## config.mk

```make
export PLATFORM = asap7
export DESIGN_NAME = iterative_shifter_flat
export DESIGN_NICKNAME = d
export VERILOG_FILES = /design/src/rtl/iterative_shifter_if.sv /design/src/rtl/iterative_shifter.sv /design/src/flat_wrapper.sv
export SDC_FILE = /design/constraint.sdc
export NUM_CORES = 1
export LEC_CHECK = 0
export BUFFER_PORTS_ARGS = -buffer_cell BUFx2_ASAP7_75t_R
export CORE_ASPECT_RATIO = 0.9
export CORE_MARGIN = 1
export CORE_UTILIZATION = 55
export CORNER = TC
export DETAILED_ROUTE_END_ITERATION = 8
export HOLD_SLACK_MARGIN = 15.0
export MAX_ROUTING_LAYER = M5
export PLACE_DENSITY = 0.87
export SYNTH_ARGS = -nofsm -noshare
export SYNTH_HDL_FRONTEND = slang
export SYNTH_SLANG_ARGS = --single-unit
```

## constraint.sdc

```tcl
# times in ps, capacitances in fF
create_clock -name clk -period 440 [get_ports clk]
set_clock_uncertainty 20 [all_clocks]
set_input_delay 110 -clock clk [delete_from_list [all_inputs] [get_ports clk]]
set_output_delay 110 -clock clk [all_outputs]
set_load 5 [all_outputs]
```

## src/rtl/iterative_shifter_if.sv

```systemverilog
// Request/response bundle for iterative_shifter: operand request in, shifted result out,
// plus status (busy, op_count) and an FSM state debug tap.
interface iterative_shifter_if #(
  parameter int XLEN  = 32,
  parameter int CNT_W = 16
);
  localparam int SH_W = $clog2(XLEN);

  logic             in_valid;
  logic             in_ready;
  logic [2:0]       op;
  logic [XLEN-1:0]  operand;
  logic [SH_W-1:0]  shamt;
  logic             flush;
  logic             out_valid;
  logic             out_ready;
  logic [XLEN-1:0]  result;
  logic             illegal;
  logic             busy;
  logic [CNT_W-1:0] op_count;
  logic [1:0]       dbg_state;

  modport master (
    output in_valid, op, operand, shamt, flush, out_ready,
    input  in_ready, out_valid, result, illegal, busy, op_count, dbg_state
  );

  modport slave (
    input  in_valid, op, operand, shamt, flush, out_ready,
    output in_ready, out_valid, result, illegal, busy, op_count, dbg_state
  );
endinterface

```

## src/rtl/iterative_shifter.sv

```systemverilog
// Multi-cycle shift/rotate unit: shifts up to STEP bit positions per BUSY cycle,
// returns the result through a valid/ready handshake and counts completed operations.
module iterative_shifter #(
  parameter int XLEN  = 32,
  parameter int STEP  = 4,
  parameter int CNT_W = 16
) (
  input logic                clk,
  input logic                rst_n,
  iterative_shifter_if.slave bus
);
  localparam int SH_W = $clog2(XLEN);
  localparam logic [SH_W:0] STEP_K = (SH_W+1)'(STEP);
  localparam logic [SH_W:0] XLEN_K = (SH_W+1)'(XLEN);

  localparam logic [1:0] IDLE = 2'd0;
  localparam logic [1:0] BUSY = 2'd1;
  localparam logic [1:0] DONE = 2'd2;

  localparam logic [2:0] OP_SLL = 3'b000;
  localparam logic [2:0] OP_SRL = 3'b001;
  localparam logic [2:0] OP_SRA = 3'b010;
  localparam logic [2:0] OP_ROL = 3'b011;
  localparam logic [2:0] OP_ROR = 3'b100;

  logic [1:0]       state;
  logic [2:0]       op_q;
  logic [XLEN-1:0]  work;
  logic [XLEN-1:0]  work_nxt;
  logic [SH_W-1:0]  remaining;
  logic [SH_W-1:0]  rem_nxt;
  logic [SH_W:0]    k;
  logic [SH_W:0]    rem_diff;
  logic             illegal_q;
  logic             op_illegal;
  logic [CNT_W-1:0] op_count_q;

  assign op_illegal = (bus.op > OP_ROR);

  // One step of the datapath: k = min(remaining, STEP). SRA keeps the work MSB,
  // which is always the latched operand MSB, so it fills correctly across steps.
  always_comb begin
    k        = ({1'b0, remaining} < STEP_K) ? {1'b0, remaining} : STEP_K;
    rem_diff = {1'b0, remaining} - k;
    rem_nxt  = rem_diff[SH_W-1:0];
    work_nxt = work;
    case (op_q)
      OP_SLL:  work_nxt = work << k;
      OP_SRL:  work_nxt = work >> k;
      OP_SRA:  work_nxt = $signed(work) >>> k;
      OP_ROL:  work_nxt = (work << k) | (work >> (XLEN_K - k));
      OP_ROR:  work_nxt = (work >> k) | (work << (XLEN_K - k));
      default: work_nxt = work;
    endcase
  end

  // Handshakes: a transfer happens on a rising edge where valid and ready are both high.
  // in_ready is high only in IDLE; out_valid only in DONE, holding result until out_ready.
  // Requests with no work (shamt 0 or illegal op) still spend one BUSY cycle with k=0,
  // so the result latency is uniformly max(1, ceil(shamt/STEP)).
  always_ff @(posedge clk or negedge rst_n) begin
    if (!rst_n) begin
      state      <= IDLE;
      op_q       <= OP_SLL;
      work       <= '0;
      remaining  <= '0;
      illegal_q  <= 1'b0;
      op_count_q <= '0;
    end else begin
      case (state)
        IDLE: begin
          if (bus.in_valid) begin
            op_q      <= bus.op;
            work      <= bus.operand;
            remaining <= op_illegal ? '0 : bus.shamt;
            illegal_q <= op_illegal;
            state     <= BUSY;
          end
        end
        BUSY: begin
          if (bus.flush) begin
            state <= IDLE;
          end else begin
            work      <= work_nxt;
            remaining <= rem_nxt;
            if (rem_nxt == '0) state <= DONE;
          end
        end
        DONE: begin
          if (bus.flush) begin
            state <= IDLE;
          end else if (bus.out_ready) begin
            state <= IDLE;
            if (op_count_q != '1) op_count_q <= op_count_q + CNT_W'(1);
          end
        end
        default: state <= IDLE;
      endcase
    end
  end

  assign bus.in_ready  = (state == IDLE);
  assign bus.out_valid = (state == DONE);
  assign bus.result    = work;
  assign bus.illegal   = illegal_q;
  assign bus.busy      = (state != IDLE);
  assign bus.op_count  = op_count_q;
  assign bus.dbg_state = state;
endmodule
```

## src/flat_wrapper.sv

```systemverilog
// flat-port wrapper written by rule: the top's interface ports become plain ports
module iterative_shifter_flat 
#(
  parameter int XLEN  = 32,
  parameter int STEP  = 4,
  parameter int CNT_W = 16
)
  (clk, rst_n, bus_in_valid, bus_op, bus_operand, bus_shamt, bus_flush, bus_out_ready, bus_in_ready, bus_out_valid, bus_result, bus_illegal, bus_busy, bus_op_count, bus_dbg_state);
  iterative_shifter_if #(.XLEN(XLEN), .CNT_W(CNT_W)) bus_i ();
  input logic clk;
  input logic rst_n;
  input wire logic [$bits(bus_i.in_valid)-1:0] bus_in_valid;
  input wire logic [$bits(bus_i.op)-1:0] bus_op;
  input wire logic [$bits(bus_i.operand)-1:0] bus_operand;
  input wire logic [$bits(bus_i.shamt)-1:0] bus_shamt;
  input wire logic [$bits(bus_i.flush)-1:0] bus_flush;
  input wire logic [$bits(bus_i.out_ready)-1:0] bus_out_ready;
  output wire logic [$bits(bus_i.in_ready)-1:0] bus_in_ready;
  output wire logic [$bits(bus_i.out_valid)-1:0] bus_out_valid;
  output wire logic [$bits(bus_i.result)-1:0] bus_result;
  output wire logic [$bits(bus_i.illegal)-1:0] bus_illegal;
  output wire logic [$bits(bus_i.busy)-1:0] bus_busy;
  output wire logic [$bits(bus_i.op_count)-1:0] bus_op_count;
  output wire logic [$bits(bus_i.dbg_state)-1:0] bus_dbg_state;
  assign bus_i.in_valid = bus_in_valid;
  assign bus_i.op = bus_op;
  assign bus_i.operand = bus_operand;
  assign bus_i.shamt = bus_shamt;
  assign bus_i.flush = bus_flush;
  assign bus_i.out_ready = bus_out_ready;
  assign bus_in_ready = bus_i.in_ready;
  assign bus_out_valid = bus_i.out_valid;
  assign bus_result = bus_i.result;
  assign bus_illegal = bus_i.illegal;
  assign bus_busy = bus_i.busy;
  assign bus_op_count = bus_i.op_count;
  assign bus_dbg_state = bus_i.dbg_state;
  iterative_shifter #(.XLEN(XLEN), .STEP(STEP), .CNT_W(CNT_W)) u_core (.clk(clk), .rst_n(rst_n), .bus(bus_i));
endmodule
```

==> run summary, run 1 <==
status - complete, no violations
Max VDD drop - 7520 uV
Post-Place Worst Slack - 20.9 ps
Seq pwr share - 0.175
vias in the first global route - 7097
# Post-CTS Setup Buffers - 0
clock transition at the registers of the reported paths - 23 ps
CTS tree - done
worst slew pin tran - 136 ps
worst-skew pair later-pin latency - 65 ps
NetSw - 1.02 mW
die area - 212 um2
Power Density - 20600 mW/mm2
Clock Power Share - 0.057
Critical Path Start Type - flop
commonest non-fill, non-tap cell in the layout - BUFx2
Max Slew Vio Count - 0
via count - 8119
ANT nets after route - 0
final setup margin - 15.7 ps
layout cell share with drive strength beyond 1 - 0.406
# DRC - 0
Fin Hold WS - 37.5 ps
Routed WL - 2.35 mm
# IOs - 99
Layout Nets - 908
Overflow after GRT - 0
Final min period - 424 ps
Area Growth Syn to Fin - 13.3%
overall power - 2.02 mW
Layout fillers - 802
YS warnings - 1
setup TNS - 0 ps
flops & latches, synth - 59
total iterations of the first detailed-routing run - 5
core area - 153 um2
first-pass GRT wire length - 3.65 mm
Comb pwr share - 0.768
Sw Share - 0.503
Initial Utilization - 0.568
max-cap viol count - 0
clk buf depth - 2
slew margin rel. - 0.576
via/cell ratio - 8.51
GPL Wtd Cong - 0.698
Crit Path Class - reg2reg
total CTS buffers - 9
Gate Count Post-Synth - 731
Peak Freq - 2360 MHz
clock sink count - 59
r2r setup slk - 16 ps
min-delay src - u_core.bus.illegal
largest net degree at the start of global routing - 60
Worst R2R Start - u_core.remaining[4]
final period utilization - 0.964
sequential element share of the synthesized area - 0.258
Clock Tree Root - BUFx4
Layout Cells excl Fill - 954
Worst R2R End - u_core.bus.result[21]
Initial DRC Count - 304
worst hold stages - 1
CP Max Fanout - 28
unrepaired setup endpoints after global routing - no
hold worst-path end - u_core.bus.illegal
commonest non-fill, non-tap cells in the layout - 100 x BUFx2, 93 x OR3x1, 78 x OA211x2, 74 x AO21x1, 66 x INVx1
worst hold path type - reg2reg
post-synth cell types - 38
design area - 98.3 um2
CTS Hold Buffers Added - 0
WP data required - 466 ps
GR Util All Layers - 0.174
Internal Power - 1.01 mW
dpl cells - 938
Pleak - 75.4 nW
Hold Vio Cnt, Final - 0
# diodes - 0
Routed wire per std cell - 2.46 um
Netlist Area Pre-Place - 86.8 um2
syn avg cell area - 0.119 um2
post-CTS resize count - 0
Critical Path AT - 450 ps
Die Y - 13.9 um
final setup fails - 0
post-layout util - 0.643
I/O Buffers - 98
dpl cell area - 96.8 um2
type of element capturing the critical path - flop
H-tree Lvls - 3
R2R depth - 7
die span in x - 15.2 um
post-DP HPWL - 1.67 mm
row cnt - 43
==> routing by layer <==
layer,vias up,track usage,routed length [um]
M7,-,-,0
M6,0,-,0
M5,0,0.0283,67
M4,84,0.0456,420
M3,914,0.255,1110
M2,4226,0.325,753
M1,2895,-,-
==> critical path: stages, from the launching register on <==
cell,delay (ps)
DFFASRHQNx1,75
AND3x2,63
NAND2x2,53
OA211x2,63
OR4x1,38
OA211x2,36
OA211x2,39
OAI22x1,14
==> cells in the mapped netlist (all sizes together) <==
cell,number,area (um2)
AOI22,2,0.292
OAI22,21,3.06
AOI21,11,1.28
NOR3,1,0.160
OA33,4,0.583
OA21,65,6.63
OR2,12,1.05
OR4,11,1.12
AND4,7,0.714
AND3,33,2.90
NAND2,14,1.34
AO32,6,0.700
AND2,26,2.33
AO221,1,0.146
OA22,5,0.729
AOI221,1,0.204
BUF,71,5.88
XOR2,1,0.160
OR3,93,8.14
TIEHI,1,0.0437
DFFASRHQN,59,22.4
OR5,2,0.233
OAI21,38,4.43
NOR2,9,0.787
NAND3,1,0.160
XNOR2,7,1.12
AOI211,6,1.05
AO21,74,6.47
OA31,1,0.219
INV,66,2.89
OA211,78,9.10
AO22,4,0.525
==> sequential cells by signal, indices dropped and copies added (netlist names) <==
name,flops
u_core.bus.op_count,16
u_core.bus.dbg_state,2
u_core.bus.result,32
u_core.op_q,3
u_core.bus.illegal,1
u_core.remaining,5
==> final cells by class <==
cell class              count  area, um2  share of cell area
inverters                  66       2.89              0.0294
repair buffers            134       10.8               0.110
multi-input cells         534       55.7               0.566
clock inverters             5      0.467             0.00474
clock buffers              11       1.06              0.0108
well taps                  86       2.51              0.0255
tie cells                  59       2.58              0.0262
flip-flops and latches     59       22.4               0.227
==> cells by family after synthesis <==
| logic type | Yosys count | share of synthesized area |
|---|---|---|
| AOI/OAI and AO/OA | 317 | 0.408 |
| DFF | 59 | 0.258 |
| xor gates and xnor gates | 8 | 0.0148 |
| buffers and inverters | 137 | 0.101 |
| and+or+nand+nor | 209 | 0.218 |
| other | 1 | 0.000504 |
==> how the worst max path moves through the flow <==
stage | from | end | slack (ps) | cells past startpoint
global placement | u_core.remaining[4] | u_core.bus.result[21] | 24 | 7
global route | u_core.remaining[4] | u_core.bus.result[21] | 7 | 7
detailed placement | u_core.remaining[4] | u_core.bus.result[21] | 21 | 7
finish | u_core.remaining[4] | u_core.bus.result[21] | 16 | 7
floorplan | bus_in_valid | u_core.bus.result[8] | 53 | 9
CTS | u_core.remaining[4] | u_core.bus.result[21] | 21 | 7
==> power by group through the flow <==
stage	Sequential, mW	Combinational (mW)	Clock (mW)
floorplan	0.321	1.35	0
global placement	0.353	1.52	0
detailed placement	0.354	1.53	0
CTS	0.349	1.53	0.115
global route	0.357	1.60	0.121
finish	0.353	1.55	0.115
(Power assumes the default switching activity.)
==> run 2: changes to the inputs <==
CAP_MARGIN = 10   (was unset)
CTS_BUF_LIST = BUFx4_ASAP7_75t_R   (was unset)
==> run 2 against run 1 <==
Net effect: combinational power about the same; final cell count unchanged; critical endpoint unchanged; via count decreased by 0.47%; cell area about the same; die area unchanged; total power increased by 0.19%.
==> run summary, run 2 (synthesis results as in run 1) <==
NetSw - 1.02 mW (about the same)
H-tree Lvls - 3 (unchanged)
# Post-CTS Setup Buffers - 0 (unchanged)
post-DP HPWL - 1.67 mm (unchanged)
vias in the first global route - 7103 (+0.085%)
worst hold path type - reg2reg
Initial DRC Count - 221 (-27%)
M4 WL - 419 um (-0.24%)
Comb pwr share - 0.767 (about the same)
Power Density - 20600 mW/mm2 (+0.13%)
GR Util All Layers - 0.174 (about the same)
Overflow after GRT - 0 (unchanged)
final setup fails - 0 (unchanged)
Fin Hold WS - 37.3 ps (-0.131 ps)
r2r setup slk - 13 ps (-3 ps)
die area - 212 um2 (unchanged)
crit path buf inv count - 0 (unchanged)
Peak Freq - 2340 MHz (-0.62%)
status - complete, no violations
final period utilization - 0.970 (+0.00598)
slew margin rel. - 0.596 (+0.0202)
largest net degree at the start of global routing - 60 (unchanged)
Worst R2R Start - u_core.remaining[4]
Crit Path Class - reg2reg
Hold Vio Cnt, Final - 0 (unchanged)
Largest delay share family, worst path - simple AND/OR/NAND/NOR gates
Clock Power Share - 0.058 (about the same)
Max Slew Vio Count - 0 (unchanged)
Area Growth Syn to Fin - 13.3% (about the same)
DR WL M3 - 1.10 mm (-0.63%)
Critical Path Start Type - flop
type of element capturing the critical path - flop
R2R depth - 7 (unchanged)
ANT nets after route - 0 (unchanged)
unrepaired setup endpoints after global routing - no
first-pass GRT wire length - 3.65 mm (unchanged)
M2 wire length - 756 um (+0.40%)
# IOs - 99 (unchanged)
critical path, cell by cell - AND3x2, NAND2x2, OA211x2, OR4x1, OA211x2, OA211x2, OAI22x1
worst hold stages - 1 (unchanged)
Critical Path AT - 452 ps (+2 ps)
die span in x - 15.2 um (unchanged)
total CTS buffers - 9 (unchanged)
core area - 153 um2 (unchanged)
most used cell, CP - OA211x2
row cnt - 43 (unchanged)
clk buf depth - 2 (unchanged)
CP max stage delay - 75 ps (about the same)
worst slew pin tran - 129 ps (-6.47 ps)
layout cell share with drive strength beyond 1 - 0.406 (unchanged)
Routed wire per std cell - 2.45 um (-0.38%)
max-cap viol count - 0 (unchanged)
Worst R2R End - u_core.bus.result[21]
CTS Hold Buffers Added - 0 (unchanged)
setup TNS - 0 ps (unchanged)
# DRC - 0 (unchanged)
CTS tree - done
commonest non-fill, non-tap cell in the layout - BUFx2
post-CTS resize count - 0 (unchanged)
worst-skew pair later-pin latency - 65 ps (about the same)
GPL Wtd Cong - 0.698 (unchanged)
Routed WL - 2.34 mm (-0.38%)
CP Max Fanout - 28 (unchanged)
Sw Share - 0.502 (-0.000804)
WP data required - 466 ps (about the same)
overall power - 2.03 mW (+0.19%)
via count - 8081 (-0.47%)
Pleak - 75.5 nW (+0.14%)
total iterations of the first detailed-routing run - 4 (-1)
Max VDD drop - 7510 uV (-0.20%)
Layout Nets - 908 (unchanged)
Internal Power - 1.01 mW (+0.35%)
clock sink count - 59 (unchanged)
min-delay src - u_core.bus.illegal
Largest register FFs - 32 (unchanged)
Layout fillers - 801 (-0.12%)
Final min period - 427 ps (+2.63 ps)
via/cell ratio - 8.47 (-0.47%)
commonest non-fill, non-tap cells in the layout - 98 x BUFx2, 93 x OR3x1, 78 x OA211x2, 74 x AO21x1, 66 x INVx1
Seq pwr share - 0.175 (about the same)
Die Y - 13.9 um (unchanged)
I/O Buffers - 98 (unchanged)
crit path max-delay cell type - DFFASRHQNx1
Clock Tree Root - BUFx4
clock transition at the registers of the reported paths - 23 ps (about the same)
hold worst-path end - u_core.bus.illegal
Initial Utilization - 0.568 (unchanged)
# diodes - 0 (unchanged)
-- run 2: cell count changes in the layout (fill, tap and decap cells not counted) --
| cell | before | now |
|---|---|---|
| BUFx2 | 100 | 98 |
| BUFx4 | 9 | 11 |
-- run 2: worst max-delay path by stage --
stage,start,endpoint,slack (ps),cells past startpoint
after detailed placement,u_core.remaining[4],u_core.bus.result[21],21,7
final,u_core.remaining[4],u_core.bus.result[21],13,7
after global placement,u_core.remaining[4],u_core.bus.result[21],24,7
after global routing,u_core.remaining[4],u_core.bus.result[21],7,7
after CTS,u_core.remaining[4],u_core.bus.result[21],21,7
after floorplan,bus_in_valid,u_core.bus.result[8],53,9
-- run 2: layout make-up --
class                           count  area, um2  area share
Timing Repair Buffer              134       10.8       0.110
Multi-Input combinational cell    534       55.7       0.566
Inverter                           66       2.89      0.0293
Tie cell                           59       2.58      0.0262
Tap cell                           86       2.51      0.0255
Sequential cell                    59       22.4       0.227
Clock buffer                       11       1.12      0.0114
Clock inverter                      5      0.467     0.00474
-- run 2: power by group through the flow --
stage	logic [mW]	clock network [mW]	registers, mW
floorplan	1.35	0	0.321
global placement	1.52	0	0.353
detailed placement	1.53	0	0.354
CTS	1.53	0.119	0.349
global route	1.60	0.124	0.357
finish	1.55	0.118	0.354
-- run 2: metal layers --
layer  up-vias  share of wire  track usage
M7           -              0            -
M6           0              0            -
M5           0          0.027       0.0277
M4          69           0.18       0.0462
M3         918           0.47        0.255
M2        4199           0.32        0.325
M1        2895              -            -
-- run 2: worst register-to-register path: cells and delay by family (launching register included) --
kind	cells	stage delay, ps
AOI/OAI and AO/OA	4	156
and+or+nand+nor	3	157
DFF	1	75
-- run 2: through the flow --
step / util / cell area (um2) / instances / worst slack, ps
2_1_floorplan: - / 89.4 / 789 / 52.7
3_3_place_gp: 0.633 / 96.8 / 938 / 24.4
3_5_place_dp: 0.633 / 96.8 / 938 / 20.9
4_1_cts: 0.643 / 98.4 / 954 / 20.7
5_1_grt: 0.643 / 98.4 / 954 / 6.93
6_report: 0.643 / 98.4 / 954 / 13.1
==> run 3: changes to the inputs <==
CAP_MARGIN = unset   (was 10)
CORE_UTILIZATION = 30   (was 55)
PLACE_DENSITY = unset   (was 0.87)
==> run 3 against run 2 <==
Net effect: cell area is 2.0% higher; global-route usage is 6.1 points lower; sequential share of layout area is 0.45 points lower; total power is 1.3% higher; clock power is 4% higher; largest cell class unchanged.
==> run summary, run 3 (synthesis results as in run 1) <==
status - complete, no violations
Sw Share - 0.506 (+0.00434)
Routed wire per std cell - 2.64 um (+7.8%)
first-pass GRT wire length - 3.92 mm (+7.5%)
worst hold path type - in2async
NetSw - 1.04 mW (+2.2%)
via count - 8013 (-0.84%)
Overflow after GRT - 0 (unchanged)
unrepaired setup endpoints after global routing - no
Pleak - 76.0 nW (+0.68%)
die area - 362 um2 (+70%)
Hold Vio Cnt, Final - 0 (unchanged)
WP data required - 481 ps (+15 ps)
Critical Path AT - 444 ps (-8 ps)
CTS tree - done
Layout Nets - 913 (+0.55%)
row cnt - 59 (+37%)
I/O Buffers - 98 (unchanged)
overall power - 2.05 mW (+1.3%)
commonest non-fill, non-tap cell in the layout - BUFx2
Clock Tree Root - BUFx4
# Post-CTS Setup Buffers - 0 (unchanged)
type of element capturing the critical path - flop
Internal Power - 1.01 mW (+0.45%)
Final min period - 403 ps (-23.4 ps)
worst slew pin tran - 115 ps (-14.2 ps)
total iterations of the first detailed-routing run - 4 (unchanged)
Area Growth Syn to Fin - 15.6%
Die Y - 18.1 um (+30%)
GPL Wtd Cong - 0.650 (-6.9%)
# diodes - 0 (unchanged)
CTS Hold Buffers Added - 0 (unchanged)
largest net degree at the start of global routing - 47 (-22%)
M2 wire length - 1.06 mm (+40%)
Worst R2R End - u_core.bus.result[15]
ANT nets after route - 0 (unchanged)
H-tree Lvls - 3 (unchanged)
layout cell share with drive strength beyond 1 - 0.409 (+0.00340)
final setup fails - 0 (unchanged)
# DRC - 0 (unchanged)
die span in x - 19.9 um (+31%)
Initial Utilization - 0.305 (-0.263)
CP Max Fanout - 26 (-7.1%)
via/cell ratio - 8.09 (-4.5%)
worst-skew pair later-pin latency - 67 ps (+3 ps)
Peak Freq - 2480 MHz (+5.8%)
Max Slew Vio Count - 0 (unchanged)
Crit Path Class - reg2reg
# IOs - 99 (unchanged)
Seq pwr share - 0.173 (-0.002)
Routed WL - 2.62 mm (+12%)
Comb pwr share - 0.767 (about the same)
Post-Place Worst Slack - 40.9 ps (+20.1 ps)
commonest non-fill, non-tap cells in the layout - 98 x BUFx2, 93 x OR3x1, 78 x OA211x2, 74 x AO21x1, 66 x INVx1
r2r setup slk - 37 ps (+23 ps)
Largest register FFs - 32 (unchanged)
Max VDD drop - 4120 uV (-45%)
vias in the first global route - 7115 (+0.17%)
final period utilization - 0.917 (-0.0532)
clock transition at the registers of the reported paths - 25 ps (+3 ps)
Worst R2R Start - u_core.remaining[4]
Power Density - 20400 mW/mm2 (-0.67%)
total CTS buffers - 9 (unchanged)
post-DP HPWL - 1.92 mm (+15%)
Initial DRC Count - 280 (+27%)
DR WL M3 - 1.19 mm (+8.2%)
M4 WL - 302 um (-28%)
post-CTS resize count - 0 (unchanged)
GR Util All Layers - 0.113 (-0.0614)
max-cap viol count - 0 (unchanged)
clk buf depth - 2 (unchanged)
R2R depth - 8 (+1)
core area - 285 um2 (+86%)
slew margin rel. - 0.641 (+0.0444)
final setup margin - 36.5 ps (+23.4 ps)
Clock Power Share - 0.060 (+0.002)
setup TNS - 0 ps (unchanged)
clock sink count - 59 (unchanged)
Critical Path Start Type - flop
-- run 3: layout make-up --
cell class,instances,area (um2)
multi-input cells,534,55.7
flip-flops and latches,59,22.4
repair buffers,139,11.2
clock inverters,7,1.34
well taps,118,3.44
clock buffers,9,0.919
inverters,66,2.89
fillers,1495,184
tie cells,59,2.58
-- run 3: worst max-delay path, cell delays in order (launching register included) --
cell and delay [ps]:
DFFASRHQNx1 76, AND3x2 49, AND2x2 61, BUFx3 47, OA211x2 30, AO21x1 22, NOR2x1 12, OR4x1 38
OA211x2 36
-- run 3: power groups by stage --
stage	clock (mW)	combinational (mW)	sequential, mW
finish	0.123	1.57	0.355
global route	0.131	1.63	0.361
CTS	0.125	1.56	0.353
detailed placement	0	1.56	0.358
global placement	0	1.56	0.359
floorplan	0	1.35	0.321
-- run 3: metrics by stage --
stage	area, um2	cells	hold slack [ps]	util
after global placement	98.1	975	37.0	0.345
after global routing	100	991	35.8	0.353
after CTS	100	991	36.5	0.353
final	100	991	36.4	0.353
after detailed placement	98.1	975	37.4	0.345
after floorplan	89.4	789	35.3	-
-- run 3: how the worst max path moves through the flow --
stage | from | to | slack [ps] | cells after the start
after floorplan | bus_in_valid | u_core.bus.result[8] | 53 | 9
after global placement | u_core.remaining[4] | u_core.bus.result[21] | 44 | 7
after detailed placement | u_core.remaining[4] | u_core.bus.result[20] | 41 | 8
after CTS | u_core.remaining[4] | u_core.bus.result[15] | 40 | 8
after global routing | u_core.remaining[4] | u_core.bus.result[19] | 30 | 8
final | u_core.remaining[4] | u_core.bus.result[15] | 37 | 8
-- run 3: per-layer routing --
layer  part of all wire  GRT usage
M7                    0          -
M3                 0.45      0.158
M6                    0          -
M4                 0.12     0.0249
M2                 0.41      0.223
M5                0.024     0.0171
